[src/rtl/ddr_mac_xfer_sched.sv]
// DDR-to-MAC read transfer scheduler: descriptor queue, chunk splitter and a
// one-outstanding-transfer FSM. Optional WAIT watchdog enabled by SCHED_TIMEOUT_EN.
module ddr_mac_xfer_sched #(
    parameter int unsigned FIFO_DEPTH     = 8,
    parameter logic [31:0] MAX_CHUNK      = 32'h0000_0400,
    parameter int unsigned TIMEOUT_CYCLES = 65535
) (
    input  logic        ddr_user_clk,
    input  logic        ddr_user_rst,
    input  logic [63:0] desc_data,
    input  logic        desc_valid,
    output logic        desc_ready,
    input  logic        abort,
    output logic        ddr_to_mac_start,
    output logic [63:0] ddr_to_mac_desc,
    input  logic        ddr_to_mac_done,
    output logic        xfer_done,
    output logic [15:0] desc_cnt,
    output logic        busy,
    output logic        err_timeout,
    input  logic        err_clr
);

    localparam int unsigned AW       = (FIFO_DEPTH > 1) ? $clog2(FIFO_DEPTH) : 1;
    localparam logic [AW:0] DEPTH_C  = (AW+1)'(FIFO_DEPTH);
    localparam logic [31:0] TO_LIMIT = 32'(TIMEOUT_CYCLES);

    typedef enum logic [2:0] {IDLE, LOAD, ISSUE, WAIT, NEXT} state_t;

    state_t        state;
    logic [63:0]   mem [FIFO_DEPTH];
    logic [AW-1:0] wr_ptr, rd_ptr;
    logic [AW:0]   count;
    logic          push, pop;
    logic          sync1, sync2, sync2_d, done_evt;
    logic [63:0]   ld_desc;
    logic [31:0]   cur_addr, rem, chunk;
    logic [31:0]   rem_nxt, addr_nxt;

    function automatic logic [31:0] clip(input logic [31:0] r);
        return (r > MAX_CHUNK) ? MAX_CHUNK : r;
    endfunction

    assign desc_ready = (count != DEPTH_C);
    assign push       = desc_valid && desc_ready && !abort;
    assign pop        = (state == IDLE) && (count != '0) && !abort;
    assign busy       = (state != IDLE) || (count != '0);
    assign rem_nxt    = rem - chunk;
    assign addr_nxt   = cur_addr + chunk;

    always_ff @(posedge ddr_user_clk) begin
        if (push) mem[wr_ptr] <= desc_data;
    end

    always_ff @(posedge ddr_user_clk) begin
        if (ddr_user_rst || abort) begin
            wr_ptr <= '0;
            rd_ptr <= '0;
            count  <= '0;
        end else begin
            if (push) wr_ptr <= wr_ptr + 1'b1;
            if (pop)  rd_ptr <= rd_ptr + 1'b1;
            case ({push, pop})
                2'b10:   count <= count + 1'b1;
                2'b01:   count <= count - 1'b1;
                default: count <= count;
            endcase
        end
    end

    // Done arrives from another clock: two-flop synchronizer, then a registered
    // rising-edge detect so a held level yields a single event.
    always_ff @(posedge ddr_user_clk) begin
        if (ddr_user_rst) begin
            sync1    <= 1'b0;
            sync2    <= 1'b0;
            sync2_d  <= 1'b0;
            done_evt <= 1'b0;
        end else begin
            sync1    <= ddr_to_mac_done;
            sync2    <= sync1;
            sync2_d  <= sync2;
            done_evt <= sync2 && !sync2_d;
        end
    end

`ifdef SCHED_TIMEOUT_EN
    logic [31:0] wait_cnt;
`else
    logic unused_ok;
    assign unused_ok   = ^{err_clr, TO_LIMIT};
    assign err_timeout = 1'b0;
`endif

    always_ff @(posedge ddr_user_clk) begin
        if (ddr_user_rst) begin
            state            <= IDLE;
            ld_desc          <= '0;
            cur_addr         <= '0;
            rem              <= '0;
            chunk            <= '0;
            ddr_to_mac_start <= 1'b0;
            ddr_to_mac_desc  <= '0;
            xfer_done        <= 1'b0;
            desc_cnt         <= '0;
`ifdef SCHED_TIMEOUT_EN
            wait_cnt         <= '0;
            err_timeout      <= 1'b0;
`endif
        end else begin
            ddr_to_mac_start <= 1'b0;
            xfer_done        <= 1'b0;
`ifdef SCHED_TIMEOUT_EN
            // Cleared here so a timeout later in this block overrides it.
            if (err_clr) err_timeout <= 1'b0;
`endif
            if (abort) begin
                state <= IDLE;
                rem   <= '0;
            end else begin
                case (state)
                    IDLE: begin
                        if (count != '0) begin
                            ld_desc <= mem[rd_ptr];
                            state   <= LOAD;
                        end
                    end
                    LOAD: begin
                        cur_addr <= ld_desc[31:0];
                        rem      <= ld_desc[63:32];
                        if (ld_desc[63:32] == '0) begin
                            state <= IDLE;
                        end else begin
                            // Start is raised on entry so it is high for the whole ISSUE cycle.
                            chunk            <= clip(ld_desc[63:32]);
                            ddr_to_mac_start <= 1'b1;
                            ddr_to_mac_desc  <= {clip(ld_desc[63:32]), ld_desc[31:0]};
                            state            <= ISSUE;
                        end
                    end
                    ISSUE: begin
`ifdef SCHED_TIMEOUT_EN
                        wait_cnt <= '0;
`endif
                        state <= WAIT;
                    end
                    WAIT: begin
                        if (done_evt) begin
                            state <= NEXT;
                        end
`ifdef SCHED_TIMEOUT_EN
                        else if (wait_cnt == TO_LIMIT - 1'b1) begin
                            err_timeout <= 1'b1;
                            rem         <= '0;
                            state       <= IDLE;
                        end else begin
                            wait_cnt <= wait_cnt + 1'b1;
                        end
`endif
                    end
                    NEXT: begin
                        cur_addr <= addr_nxt;
                        rem      <= rem_nxt;
                        if (rem_nxt == '0) begin
                            xfer_done <= 1'b1;
                            desc_cnt  <= desc_cnt + 1'b1;
                            state     <= IDLE;
                        end else begin
                            chunk            <= clip(rem_nxt);
                            ddr_to_mac_start <= 1'b1;
                            ddr_to_mac_desc  <= {clip(rem_nxt), addr_nxt};
                            state            <= ISSUE;
                        end
                    end
                    default: state <= IDLE;
                endcase
            end
        end
    end

endmodule

[config.mk]
export PLATFORM = ihp-sg13g2
export DESIGN_NAME = ddr_mac_xfer_sched
export DESIGN_NICKNAME = d
export VERILOG_FILES = /design/src/rtl/ddr_mac_xfer_sched.sv
export SDC_FILE = /design/constraint.sdc
export NUM_CORES = 1
export LEC_CHECK = 0
export BUFFER_PORTS_ARGS = -buffer_cell sg13g2_buf_2
export CAP_MARGIN = 20
export CORE_MARGIN = 22
export CORE_UTILIZATION = 40
export CTS_BUF_LIST = sg13g2_buf_16
export CTS_CLUSTER_SIZE = 4
export DETAILED_ROUTE_END_ITERATION = 10
export PLACE_DENSITY = 0.66
export SLEW_MARGIN = 25
export SYNTH_ARGS = -nofsm -noshare
export SYNTH_HDL_FRONTEND = slang
export SYNTH_SLANG_ARGS = --single-unit
[constraint.sdc]
create_clock -name ddr_user_clk -period 2.34 [get_ports ddr_user_clk]
set_clock_uncertainty 0.15 [all_clocks]
set_input_delay 0.468 -clock ddr_user_clk [delete_from_list [all_inputs] [get_ports ddr_user_clk]]
set_output_delay 0.468 -clock ddr_user_clk [all_outputs]
set_load 0.05 [all_outputs]
# After elaboration in Yosys (flattened, before gate mapping)
# Memories as Yosys holds them, arrays and structs flattened. A register that Yosys moved wholly into a read port is not among the register bits.
# Index checks and enable logic that the tools add are counted.
# classes
n_mux	22
eq_ne	11
n_bitwise	2
reduce_logical	23
magnitude_cmp	2
addsub	7
# op_table
cell	count
32-bit one-hot mux with 2 select lines	3
32-bit two-way mux	4
64-bit two-way mux	2
64-bit one-hot mux with 2 select lines	1
32-bit by 11-bit > comparator with 1-bit output, second input constant	2
32-bit zero test	2
32-bit adder	1
32-bit subtractor	1
16-bit by 1-bit adder with 16-bit output, second input constant	1
3-bit one-hot mux with 5 select lines	1
4-bit one-hot mux with 2 select lines	1
3-bit by 1-bit adder with 3-bit output, second input constant	2
3-bit by 2-bit equality test with 1-bit output, second input constant	2
3-bit two-way mux	2
2-bit inequality test, second input constant	3
3-bit AND reduction	2
1-bit logical AND	5
1-bit two-way mux	5
4-bit by 1-bit adder with 4-bit output, second input constant	1
2-bit two-way mux	2
4-bit inequality test, second input constant	1
2-bit AND reduction	2
4-bit AND reduction	1
2-bit nonzero test	2
15 further kinds	18
# word_totals
elab_cells	83
inputBits	70
regBits	195
memories	1
out_inout_bits	85
mem_bits_rw	512
# mem_list
memory	depth	width	read_ports	rd_ports_with_merged_regs	wr	line_no	source
mem	8	64	1	1	1	31	logic [63:0] mem [FIFO_DEPTH];

# Depth between registers and ports, before layout
# Gate-level depths: netlist (run 1).
# logic_depth
ltp_word	5
ltp_mapped	19
depth_no_buf	11

# Worst setup path after synthesis (run 1)
# No wires, ideal clock.
# synth_path
kind	register to register
start	reg ddr_to_mac_desc[32] (netlist name)
end	reg ddr_to_mac_desc[30]
synth_period_minus_slack_ns	2.712
arrival_time_ns	2.439
path_buffers	8
required_time_ns	2.067
setup_time_ns	0.123
path_stages_with_launch	19
setup_slack_ns	-0.372
cell_sequence	dfrbpq_1 > buf_16 > nor2b_2 > buf_8 > a21o_2 > a221oi_1 > nor2_2 > buf_8 > or3_1 > buf_4 > a221oi_1 > and4_1 > nand2_2 > buf_8 > o21ai_1 > buf_8 > buf_16 > buf_16 > mux2_2
# synth_rtl
item	line_no	source
to (signal assigned)	137	ddr_to_mac_desc <= {clip(ld_desc[63:32]), ld_desc[31:0]};
to (signal assigned)	171	ddr_to_mac_desc <= {clip(rem_nxt), addr_nxt};
to (decl)	15	output logic [63:0] ddr_to_mac_desc,

==> results of run 1 <==
## per-stage QoR
| stage | total power, mW | area (sq um) |
|---|---|---|
| 2_1_floorplan | 19.67 | 69520 |
| 3_3_place_gp | 20.29 | 71080 |
| 3_5_place_dp | 20.33 | 71090 |
| 4_1_cts | 40.54 | 82240 |
| 5_1_grt | 41.56 | 82960 |
| 6_report | 40.56 | 82960 |
## synthesized netlist by cell type (5+ instances only)
master    number
a21o_1        12
a21oi_1      153
a21oi_2       24
a221oi_1      22
a22oi_1       23
and2_1        22
buf_1        292
buf_16         8
buf_2         18
buf_4         12
buf_8         19
dfrbpq_1     718
inv_1         35
mux2_1       525
mux4_1       128
nand2_1      190
nand2_2       22
nand2b_1      42
nand3_1       19
nand3b_1       9
nand4_1       13
nor2_1       174
nor2b_1      105
nor3_1        56
nor3_2        10
nor4_1        20
nor4_2         5
o21ai_1      132
or2_1         11
xnor2_1       56
xor2_1        22
## cell type report
class	count	area (sq um)	share of cell area [%]
repair buffers	572	5528	6.664
flip-flops and latches	718	35180	42.41
clock inverters	5	29.03	0.03499
multi-input cells	1819	25730	31.01
inverters	35	190.5	0.2296
tie cells	740	5371	6.474
clock buffers	241	10930	13.18
## routing by layer
metal	global-route usage, %	vias up
Metal1	-	12600
Metal2	18.24	10470
Metal3	13.12	293
Metal4	0.07428	7
Metal5	0	-
## kinds of logic after synthesis
kind of cell,after synthesis,share of synthesized area (%)
simple gates,720,9.710
buf+inv,384,5.396
compound gates,367,5.725
mux,654,22.50
other cells,2,0.02265
flops,718,54.88
xor+xnor,78,1.766
## layout by cell type (no fill, tap or decap), drive strengths merged, types with 25 or more instances in the layout
cell | Yosys | layout
tiehi | 1 | 718
mux4 | 128 | 128
dfrbpq | 718 | 718
nor2b | 107 | 107
xnor2 | 56 | 56
nor3 | 66 | 66
nor4 | 25 | 25
nor2 | 177 | 177
buf | 349 | 812
a21oi | 177 | 177
nand2 | 212 | 212
mux2 | 526 | 526
inv | 35 | 40
o21ai | 132 | 132
nand2b | 42 | 42
## worst max-delay path: cells and delay by family, from the launching register on
kind	cells	cell delay, ns
simple gates	5	0.61
compound gates	6	0.70
flops	1	0.19
buf+inv	7	0.64
## power groups by stage
| stage | logic, mW | registers [mW] | clock network (mW) |
|---|---|---|---|
| 3_3_place_gp | 2.35 | 17.9 | 0 |
| 5_1_grt | 2.83 | 17.9 | 20.8 |
| 4_1_cts | 2.43 | 17.9 | 20.3 |
| 3_5_place_dp | 2.37 | 18.0 | 0 |
| 6_report | 2.59 | 17.8 | 20.1 |
| 2_1_floorplan | 1.83 | 17.8 | 0 |
## what timing repair did
| action | in CTS | in global routing |
|---|---|---|
| endpoints found under the hold margin | 1 | 0 |
| setup endpoints to repair | 60 | 88 |
| setup buffers | 16 | 21 |
| hold buffers | 1 | 0 |
| pin swaps | 13 | 44 |
| gates resized for setup | 12 | 74 |
## worst max path at each step
| stage | start | end | slack, ns | cells past startpoint |
|---|---|---|---|---|
| floorplan | ddr_to_mac_desc[32] | ddr_to_mac_desc[30] | -0.26 | 18 |
| global route | ddr_to_mac_desc[33] | ddr_to_mac_desc[36] | -0.17 | 17 |
| finish | ddr_to_mac_desc[33] | ddr_to_mac_desc[4] | -0.07 | 18 |
| CTS | ddr_to_mac_desc[33] | ddr_to_mac_desc[33] | 0.003 | 16 |
| detailed placement | ddr_to_mac_desc[33] | ddr_to_mac_desc[26] | -0.09 | 15 |
| global placement | ddr_to_mac_desc[33] | ddr_to_mac_desc[26] | -0.07 | 15 |
## registers in the layout, indices dropped and copies added, names as in the netlist
| signal | cells |
|---|---|
| done_evt | 1 |
| sync2_d | 1 |
| sync1 | 1 |
| wr_ptr | 3 |
| cur_addr | 32 |
| xfer_done | 1 |
| rd_ptr | 3 |
| ld_desc | 64 |
| sync2 | 1 |
| state | 3 |
| ddr_to_mac_desc | 43 |
| mem | 512 |
| ddr_to_mac_start | 1 |
| rem | 32 |
| desc_cnt | 16 |
| count | 4 |
==> results.json, run 1 <==
{
  "wl_metal3_mm": 54.33,
  "gp_congestion": 0.4923,
  "initialDrtViolationCount": 939,
  "share_clk_of_total_power_pct": 49.6,
  "r2r_setup_slack_ns": -0.07,
  "critPathLaunchType": "flop",
  "final_cells": 4130,
  "power_frac_seq_pct": 44.0,
  "drt-metal2-wl_mm": 62.87,
  "antennaDiodeCount": 0,
  "final_core_util_pct": 52.28,
  "cp_max_fo": 7,
  "r2r_end": "ddr_to_mac_desc[4]",
  "critical_path_arrival_ns": 2.55,
  "power.switching_mw": 6.804,
  "track_usage_pct": 7.740,
  "ys_seq_area_share_pct": 54.88,
  "dp_cells": 3850,
  "nFillCells": 8262,
  "r2r_start": "ddr_to_mac_desc[33]",
  "nets": 4185,
  "grt_pass1_vias": 25150,
  "cts_tree": "done",
  "power.share.combinational_pct": 6.4,
  "hold_path.class": "reg -> reg",
  "layout-drive-gt1-share_pct": 15.08,
  "min_from": "sync2_d",
  "timing.final.crit_share_pct": 103.0,
  "holdPathEnd": "done_evt",
  "cts.clk_slew.worst_paths_ns": 0.02,
  "metal4WireLength_mm": 1.716,
  "overflow": 0,
  "fanout_violations": 1,
  "fmax_mhz": 414.9,
  "peakVddDrop_uv": 13900,
  "leakage_nw": 5402,
  "synth_top_area_share_pct": 54.88,
  "switching_share_pct": 16.77,
  "start_util_pct": 40.39,
  "worst_slew_pin_slew_ns": 0.4243,
  "synthFlopType": "dfrbpq_1",
  "worst_slack_ns": -0.07026,
  "die_area_sq_mm": 0.1974,
  "clockBufferDepth": 4,
  "routedWlPerCell_um": 28.80,
  "dp_hpwl_mm": 87.62,
  "rows": 105,
  "ys_types": 42,
  "synth-seq-cells": 718,
  "maxCapViolCount": 0,
  "fin_hold_ws_ns": 0.08742,
  "drtPass1Iterations": 5,
  "htreeDepth": 5,
  "violations": "fanout limit, setup timing",
  "slew_violations": 0,
  "area_growth_pct": 29.43,
  "ant_nets": 0,
  "hold_violations": 0,
  "p_int_mw": 33.75,
  "fp.dieH_um": 444.3,
  "grt_antenna_before_repair": 1,
  "numPortBuffers": 131,
  "clk_latency_ns": 0.41,
  "fp.coreArea_sq_mm": 0.1587,
  "route.detailed.drc": 0,
  "synth_area_per_cell_sq_um": 21.93,
  "nWellTaps": 0,
  "slew_headroom_pct": 83.08,
  "path_cells": "nand2b_1, buf_1, a21oi_2, a21oi_2, a21o_1, buf_2, or3_1, a221oi_1, buf_1, and4_1, nand2_2, o21ai_1, buf_8, buf_16, buf_8, buf_8, nand2b_1, a21oi_2",
  "rsz0062_at_grt": "yes",
  "outcome": "finished, violations left",
  "max_stage_delay_ns": 0.19,
  "cpMaxStageDelayCell": "dfrbpq_2",
  "cts_sinks": 718,
  "drt-total-wl_mm": 119.0,
  "r2r_cells": 18,
  "numCtsBuffers": 229,
  "crit_type": "reg -> reg",
  "num_vias": 23370,
  "end_kind": "flop",
  "synth.area.top_cells": "dfrbpq_1 (55%), mux2_1 (15%), mux4_1 (7.6%)",
  "synthesis.yosys.warnings": 1,
  "setup_viol": 41,
  "pin_count": 155,
  "yosysTopAreaCell": "dfrbpq_1",
  "hold_path_depth": 1,
  "topRoutingLayerUsed": "Metal5",
  "die_x_um": 444.3,
  "syn_inst": 2923,
  "synth_area_sq_mm": 0.06410,
  "grt_pass1_wl_mm": 180.2,
  "post-place-ws_ns": -0.08974,
  "critPathRequiredTime_ns": 2.48,
  "viasPerCell": 5.659,
  "power_density_mw_per_mm2": 489.0,
  "root_buffer": "buf_16",
  "grt_start_max_net_pins": 17,
  "fin_crit_ns": 2.410,
  "setup_tns_ns": -1.289
}
(Power assumes the default switching activity.)
==> run 2, diff against run 1 <==
- CORE_ASPECT_RATIO: unset -> 1.25
- PLACE_DENSITY: 0.66 -> 0.64
- clock period: 2.34 -> 2.55 ns (I/O delays scaled with it)
==> run 2 against run 1 <==
Against the previous run: maximum frequency up 0.12%; die area up 0.11%; global-route usage down 0.051 points; final cell count down 2.2%; largest cell class unchanged; sequential share of layout area up 0.85 points; critical path type unchanged; clock power down 8%; clock-buffer cell count unchanged; first-iteration DRC count down 3.3%; design area down 2.0%; power down 8.9%; sequential power down 8%; the flow finishes with violations (fanout limit).
==> results.json, run 2 (synthesis results as in run 1) <==
{
  "routedWlPerCell_um": 29.16,
  "hold_violations": 0,
  "outcome": "finished, violations left",
  "top_regs": "mem x512, ld_desc x64, ddr_to_mac_desc x43",
  "final_cell_mix": "tiehi (718), dfrbpq_1 (715), mux2_1 (525)",
  "clk_latency_ns": 0.41,
  "dp_cells": 3786,
  "cts_tree": "done",
  "cpMaxStageDelayCell": "a221oi_1",
  "power_density_mw_per_mm2": 454.4,
  "overflow": 0,
  "fmax_mhz": 415.4,
  "slew_violations": 0,
  "start_util_pct": 40.18,
  "layout-drive-gt1-share_pct": 13.47,
  "drt-total-wl_mm": 117.8,
  "setup_viol": 0,
  "drt-metal2-wl_mm": 64.93,
  "die_area_sq_mm": 0.1976,
  "multi_input_area_sq_mm": 0.02549,
  "r2r_cells": 13,
  "area_growth_pct": 26.89,
  "cts.clk_slew.worst_paths_ns": 0.02,
  "placedInstanceArea_sq_mm": 0.07023,
  "peakVddDrop_uv": 7748,
  "cp_max_fo": 8,
  "numCtsBuffers": 229,
  "hold_path.class": "reg -> reg",
  "clockBufferDepth": 4,
  "route.detailed.drc": 0,
  "crit_type": "reg -> reg",
  "ant_nets": 0,
  "fp.coreArea_sq_mm": 0.1595,
  "cts_sinks": 718,
  "r2r_end": "ddr_to_mac_desc[30]",
  "num_vias": 22990,
  "path_cells": "nand2b_1, a21o_2, a221oi_1, nor2_2, or3_1, a221oi_1, and4_1, nand2_2, o21ai_1, buf_8, buf_8, buf_1, mux2_2",
  "regMostFlops": "mem",
  "final_common_cell": "tiehi",
  "rsz0062_at_grt": "yes",
  "grt_antenna_before_repair": 0,
  "grt_pass1_wl_mm": 178.8,
  "holdPathEnd": "done_evt",
  "fin_crit_ns": 2.407,
  "drtPass1Iterations": 5,
  "min_from": "sync2_d",
  "end_kind": "flop",
  "final_cells": 4040,
  "grt_pass1_vias": 24790,
  "wl_metal3_mm": 51.29,
  "track_usage_pct": 7.689,
  "root_buffer": "buf_16",
  "ff_latch_area_sq_mm": 0.03518,
  "fin_hold_ws_ns": 0.07597,
  "pin_count": 155,
  "hold_path_depth": 1,
  "nFillCells": 8453,
  "maxCapViolCount": 0,
  "slew_headroom_pct": 81.91,
  "gp_congestion": 0.4871,
  "numPortBuffers": 131,
  "critPathRequiredTime_ns": 2.69,
  "rows": 118,
  "fp.dieH_um": 491.5,
  "critPathLaunchType": "flop",
  "initialDrtViolationCount": 908,
  "htreeDepth": 5,
  "nets": 4095,
  "violations": "fanout limit",
  "grt_start_max_net_pins": 17,
  "fanout_violations": 1,
  "antennaDiodeCount": 0,
  "die_x_um": 402.0,
  "viasPerCell": 5.691,
  "nWellTaps": 0,
  "setup_tns_ns": 0,
  "r2r_setup_slack_ns": 0.14,
  "finish.instance_area_sq_mm": 0.08133,
  "max_stage_delay_ns": 0.22,
  "r2r_start": "ddr_to_mac_desc[33]",
  "worst_slew_pin_slew_ns": 0.4535,
  "dp_hpwl_mm": 87.10,
  "leakage_nw": 5519,
  "metal4WireLength_mm": 1.573,
  "largest_reg_flops": 512,
  "critical_path_arrival_ns": 2.55,
  "timing.final.crit_share_pct": 94.41
}
## run 2: changes by cell type in the layout (fill, tap and decap cells not counted), moves of 6 or more
cell	change
nor2_1	+6
a21oi_2	-7
buf_2	-6
buf_4	-11
nor3_1	+13
buf_1	-45
a21oi_1	+7
nor3_2	-13
nor4_2	-7
buf_8	-18
nor4_1	+7
buf_16	-9
nor2_2	-6
## run 2: how the worst max path moves through the flow
stage	start	endpoint	slack [ns]	depth (start not counted)
2_1_floorplan	ddr_to_mac_desc[32]	ddr_to_mac_desc[30]	-0.05	18
3_3_place_gp	rem[2]	ddr_to_mac_desc[25]	0.04	14
3_5_place_dp	ddr_to_mac_desc[33]	ddr_to_mac_desc[6]	0.04	14
4_1_cts	ddr_to_mac_desc[33]	ddr_to_mac_desc[6]	0.005	14
5_1_grt	ddr_to_mac_desc[33]	ddr_to_mac_desc[30]	-0.03	13
6_report	ddr_to_mac_desc[33]	ddr_to_mac_desc[30]	0.14	13
## run 2: metal layers
layer | GRT usage [%] | part of all wire [%] | vias to the layer above
Metal3 | 12.37 | 44 | 254
Metal5 | 0 | 0.0025 | -
Metal4 | 0.03173 | 1.3 | 2
Metal2 | 18.95 | 55 | 10290
Metal1 | - | - | 12450
## run 2: layout make-up
| class | instances | area share (%) |
|---|---|---|
| Sequential cell | 718 | 43.26 |
| Multi-Input combinational cell | 1819 | 31.34 |
| Inverter | 35 | 0.2342 |
| Clock inverter | 5 | 0.03570 |
| Timing Repair Buffer | 482 | 5.089 |
| Clock buffer | 241 | 13.44 |
| Tie cell | 740 | 6.604 |
## run 2: report_power, final
part / internal, mW / switching (mW) / total [mW]
clock: 13.7 / 4.77 / 18.5
sequential: 16.1 / 0.265 / 16.4
combinational: 1.00 / 1.11 / 2.12
total: 30.8 / 6.15 / 37.0
## run 2: timing repair
item | CTS | global route
hold buffers | 0 | 0
setup buffers | 0 | 8
resized for setup | 0 | 20
endpoints found under the hold margin | 0 | 0
setup endpoints to repair | 0 | 66
## run 2: metrics by stage
step / worst slack, ns / util (%) / total power [mW]
after floorplan: -0.05277 / - / 18.04
after global placement: 0.03587 / 44.03 / 18.53
after detailed placement: 0.04104 / 44.03 / 18.56
final: 0.1426 / 50.99 / 36.95
after global routing: -0.02602 / 50.99 / 37.87
after CTS: 0.004619 / 50.90 / 37.06
## run 2: critical path, delay by kind of cell (launching register included)
family / cells / cell delay (ns)
and+or+nand+nor: 5 / 0.70
buffers and inverters: 3 / 0.31
muxes: 1 / 0.19
AOI/OAI and AO/OA: 4 / 0.73
DFF: 1 / 0.20
==> run 3, diff against run 2 <==
==> constraint.sdc (replaced) <==
create_clock -name ddr_user_clk -period 2.55 [get_ports ddr_user_clk]
set_clock_uncertainty 0.15 [all_clocks]
set_input_delay 0.255 -clock ddr_user_clk [delete_from_list [all_inputs] [get_ports ddr_user_clk]]
set_output_delay 0.255 -clock ddr_user_clk [all_outputs]
set_load 0.05 [all_outputs]
==> run 3 against run 2 <==
Against the previous run: the run still ends with fanout limit unresolved; final cell count is 1.7% higher; flip-flop and latch count unchanged; critical path type unchanged; largest power group unchanged; register-to-register slack lost 0.03 ns; sequential share of layout area down 0.73 points; critical endpoint is now ddr_to_mac_desc[15]; wire length grew 1.6%; non-clock buffer count up 68; global-route usage up 0.12 points; highest routed layer unchanged; first-iteration DRC count up 2.4%.
==> results.json, run 3 (synthesis results as in run 1) <==
{
  "outcome": "finished, violations left",
  "violations": "fanout limit",
  "r2r_cells": 16,
  "critPathRequiredTime_ns": 2.71,
  "nWellTaps": 0,
  "hold_path.class": "reg -> reg",
  "critPathLaunchType": "flop",
  "cpMaxStageDelayCell": "dfrbpq_1",
  "numCtsBuffers": 229,
  "track_usage_pct": 7.806,
  "crit_path_frequent_cell": "buf_2",
  "pin_count": 155,
  "critical_path_arrival_ns": 2.60,
  "numPortBuffers": 131,
  "final_core_util_pct": 51.88,
  "dp_cells": 3779,
  "r2r_end": "ddr_to_mac_desc[15]",
  "r2r_start": "ddr_to_mac_desc[33]",
  "viasPerCell": 5.721,
  "area_growth_pct": 29.09,
  "cp_max_fo": 6,
  "final_cells": 4108,
  "grt_antenna_before_repair": 0,
  "initialDrtViolationCount": 930,
  "setup_viol": 0,
  "cts_sinks": 718,
  "endpoint": "ddr_to_mac_desc[15]",
  "grt_pass1_vias": 24990,
  "finish.instance_area_sq_mm": 0.08274,
  "power_density_mw_per_mm2": 448.4,
  "hold_violations": 0,
  "route.detailed.drc": 0,
  "cts.clk_slew.worst_paths_ns": 0.02,
  "leakage_nw": 5465,
  "slew_headroom_pct": 71.37,
  "fp.dieH_um": 491.5,
  "rsz0062_at_grt": "yes",
  "drt-total-wl_mm": 119.7,
  "overflow": 0,
  "end_kind": "flop",
  "fp.coreArea_sq_mm": 0.1595,
  "final_common_cell": "tiehi",
  "nets": 4163,
  "fanout_violations": 1,
  "die_area_sq_mm": 0.1976,
  "num_vias": 23500,
  "worst-path-stages": 16,
  "start_util_pct": 40.18,
  "regMostFlops": "mem",
  "grt_pass1_wl_mm": 180.9,
  "path_buf_inv": 5,
  "critPathLaunch": "ddr_to_mac_desc[33]",
  "largest_reg_flops": 512,
  "gp_congestion": 0.4874,
  "dp_hpwl_mm": 87.70,
  "crit_type": "reg -> reg",
  "max_stage_delay_ns": 0.20,
  "fin_crit_ns": 2.440,
  "drtPass1Iterations": 4,
  "htreeDepth": 5,
  "r2r_setup_slack_ns": 0.11,
  "layout-drive-gt1-share_pct": 13.88,
  "fin_hold_ws_ns": 0.1052,
  "maxCapViolCount": 0,
  "root_buffer": "buf_16",
  "nFillCells": 8345,
  "routedWlPerCell_um": 29.13,
  "antennaDiodeCount": 0,
  "worst_slew_pin_slew_ns": 0.7179,
  "cts_tree": "done",
  "top_regs": "mem x512, ld_desc x64, ddr_to_mac_desc x43",
  "ant_nets": 0,
  "cp_top_family": "simple AND/OR/NAND/NOR gates",
  "clockBufferDepth": 4,
  "clk_latency_ns": 0.44,
  "placedInstanceArea_sq_mm": 0.07037,
  "path_cells": "nand2b_1, a21o_2, a221oi_1, buf_2, nor2_2, or3_1, a221oi_1, and4_1, nand2_2, o21ai_1, buf_8, buf_1, buf_2, buf_2, nand2b_1, a21oi_2",
  "slew_violations": 0,
  "peakVddDrop_uv": 21260,
  "final_cell_mix": "tiehi (718), dfrbpq_1 (712), mux2_1 (525)",
  "fmax_mhz": 409.8,
  "die_x_um": 402.0,
  "timing.final.crit_share_pct": 95.70,
  "grt_start_max_net_pins": 17,
  "rows": 118
}
[run 3: cell count changes in the layout (fill, tap and decap cells not counted), moves of 3 or more]
cell | previous run | this run
nor3_2 | 12 | 16
buf_4 | 12 | 8
dlygate4sd3_1 | 0 | 67
buf_1 | 261 | 251
dfrbpq_2 | 3 | 6
dfrbpq_1 | 715 | 712
buf_8 | 12 | 28
nor3_1 | 54 | 50
[run 3: worst min-delay path by stage]
stage,slack [ns],endpoint,start,depth (start not counted)
after floorplan,0.06,done_evt,sync2_d,1
after global placement,0.1,sync2,sync1,1
after detailed placement,0.1,sync2,sync1,1
after CTS,0.04,wr_ptr[0],desc_valid,4
after global routing,0.003,wr_ptr[0],desc_valid,4
final,0.11,sync2,sync1,1
[run 3: repair_timing]
item,4_1_cts,5_1_grt
endpoints found under the hold margin,515,0
resized for setup,0,42
setup buffers,0,16
endpoints found under the setup margin,0,67
hold buffers,67,0
[run 3: area by class of cell]
type	count	area, sq um	area share [%]
Tie cell	740	5371	6.491
Inverter	35	192.3	0.2324
Multi-Input combinational cell	1819	25560	30.90
Clock inverter	5	29.03	0.03508
Timing Repair Buffer	550	5470	6.611
Sequential cell	718	35180	42.52
Clock buffer	241	10930	13.21
[run 3: metal layers]
layer	track usage, %	up-vias	routed length (um)
Metal1	-	12570	-
Metal2	19.41	10640	66130
Metal3	12.43	293	51760
Metal4	0.01693	3	1756
Metal5	0	-	27
[run 3: power breakdown]
part | internal, mW | switching (mW)
logic | 1.07 | 1.13
clock network | 13.7 | 4.83
registers | 16.1 | 0.267
[run 3: through the flow]
stage | setup TNS, ns | setup WS, ns | power, mW
2_1_floorplan | -0.2956 | -0.05277 | 18.04
3_3_place_gp | 0 | 0.04880 | 18.54
3_5_place_dp | 0 | 0.02951 | 18.56
4_1_cts | 0 | 0.01254 | 37.15
5_1_grt | -0.3004 | -0.04762 | 38.02
6_report | 0 | 0.1097 | 37.10
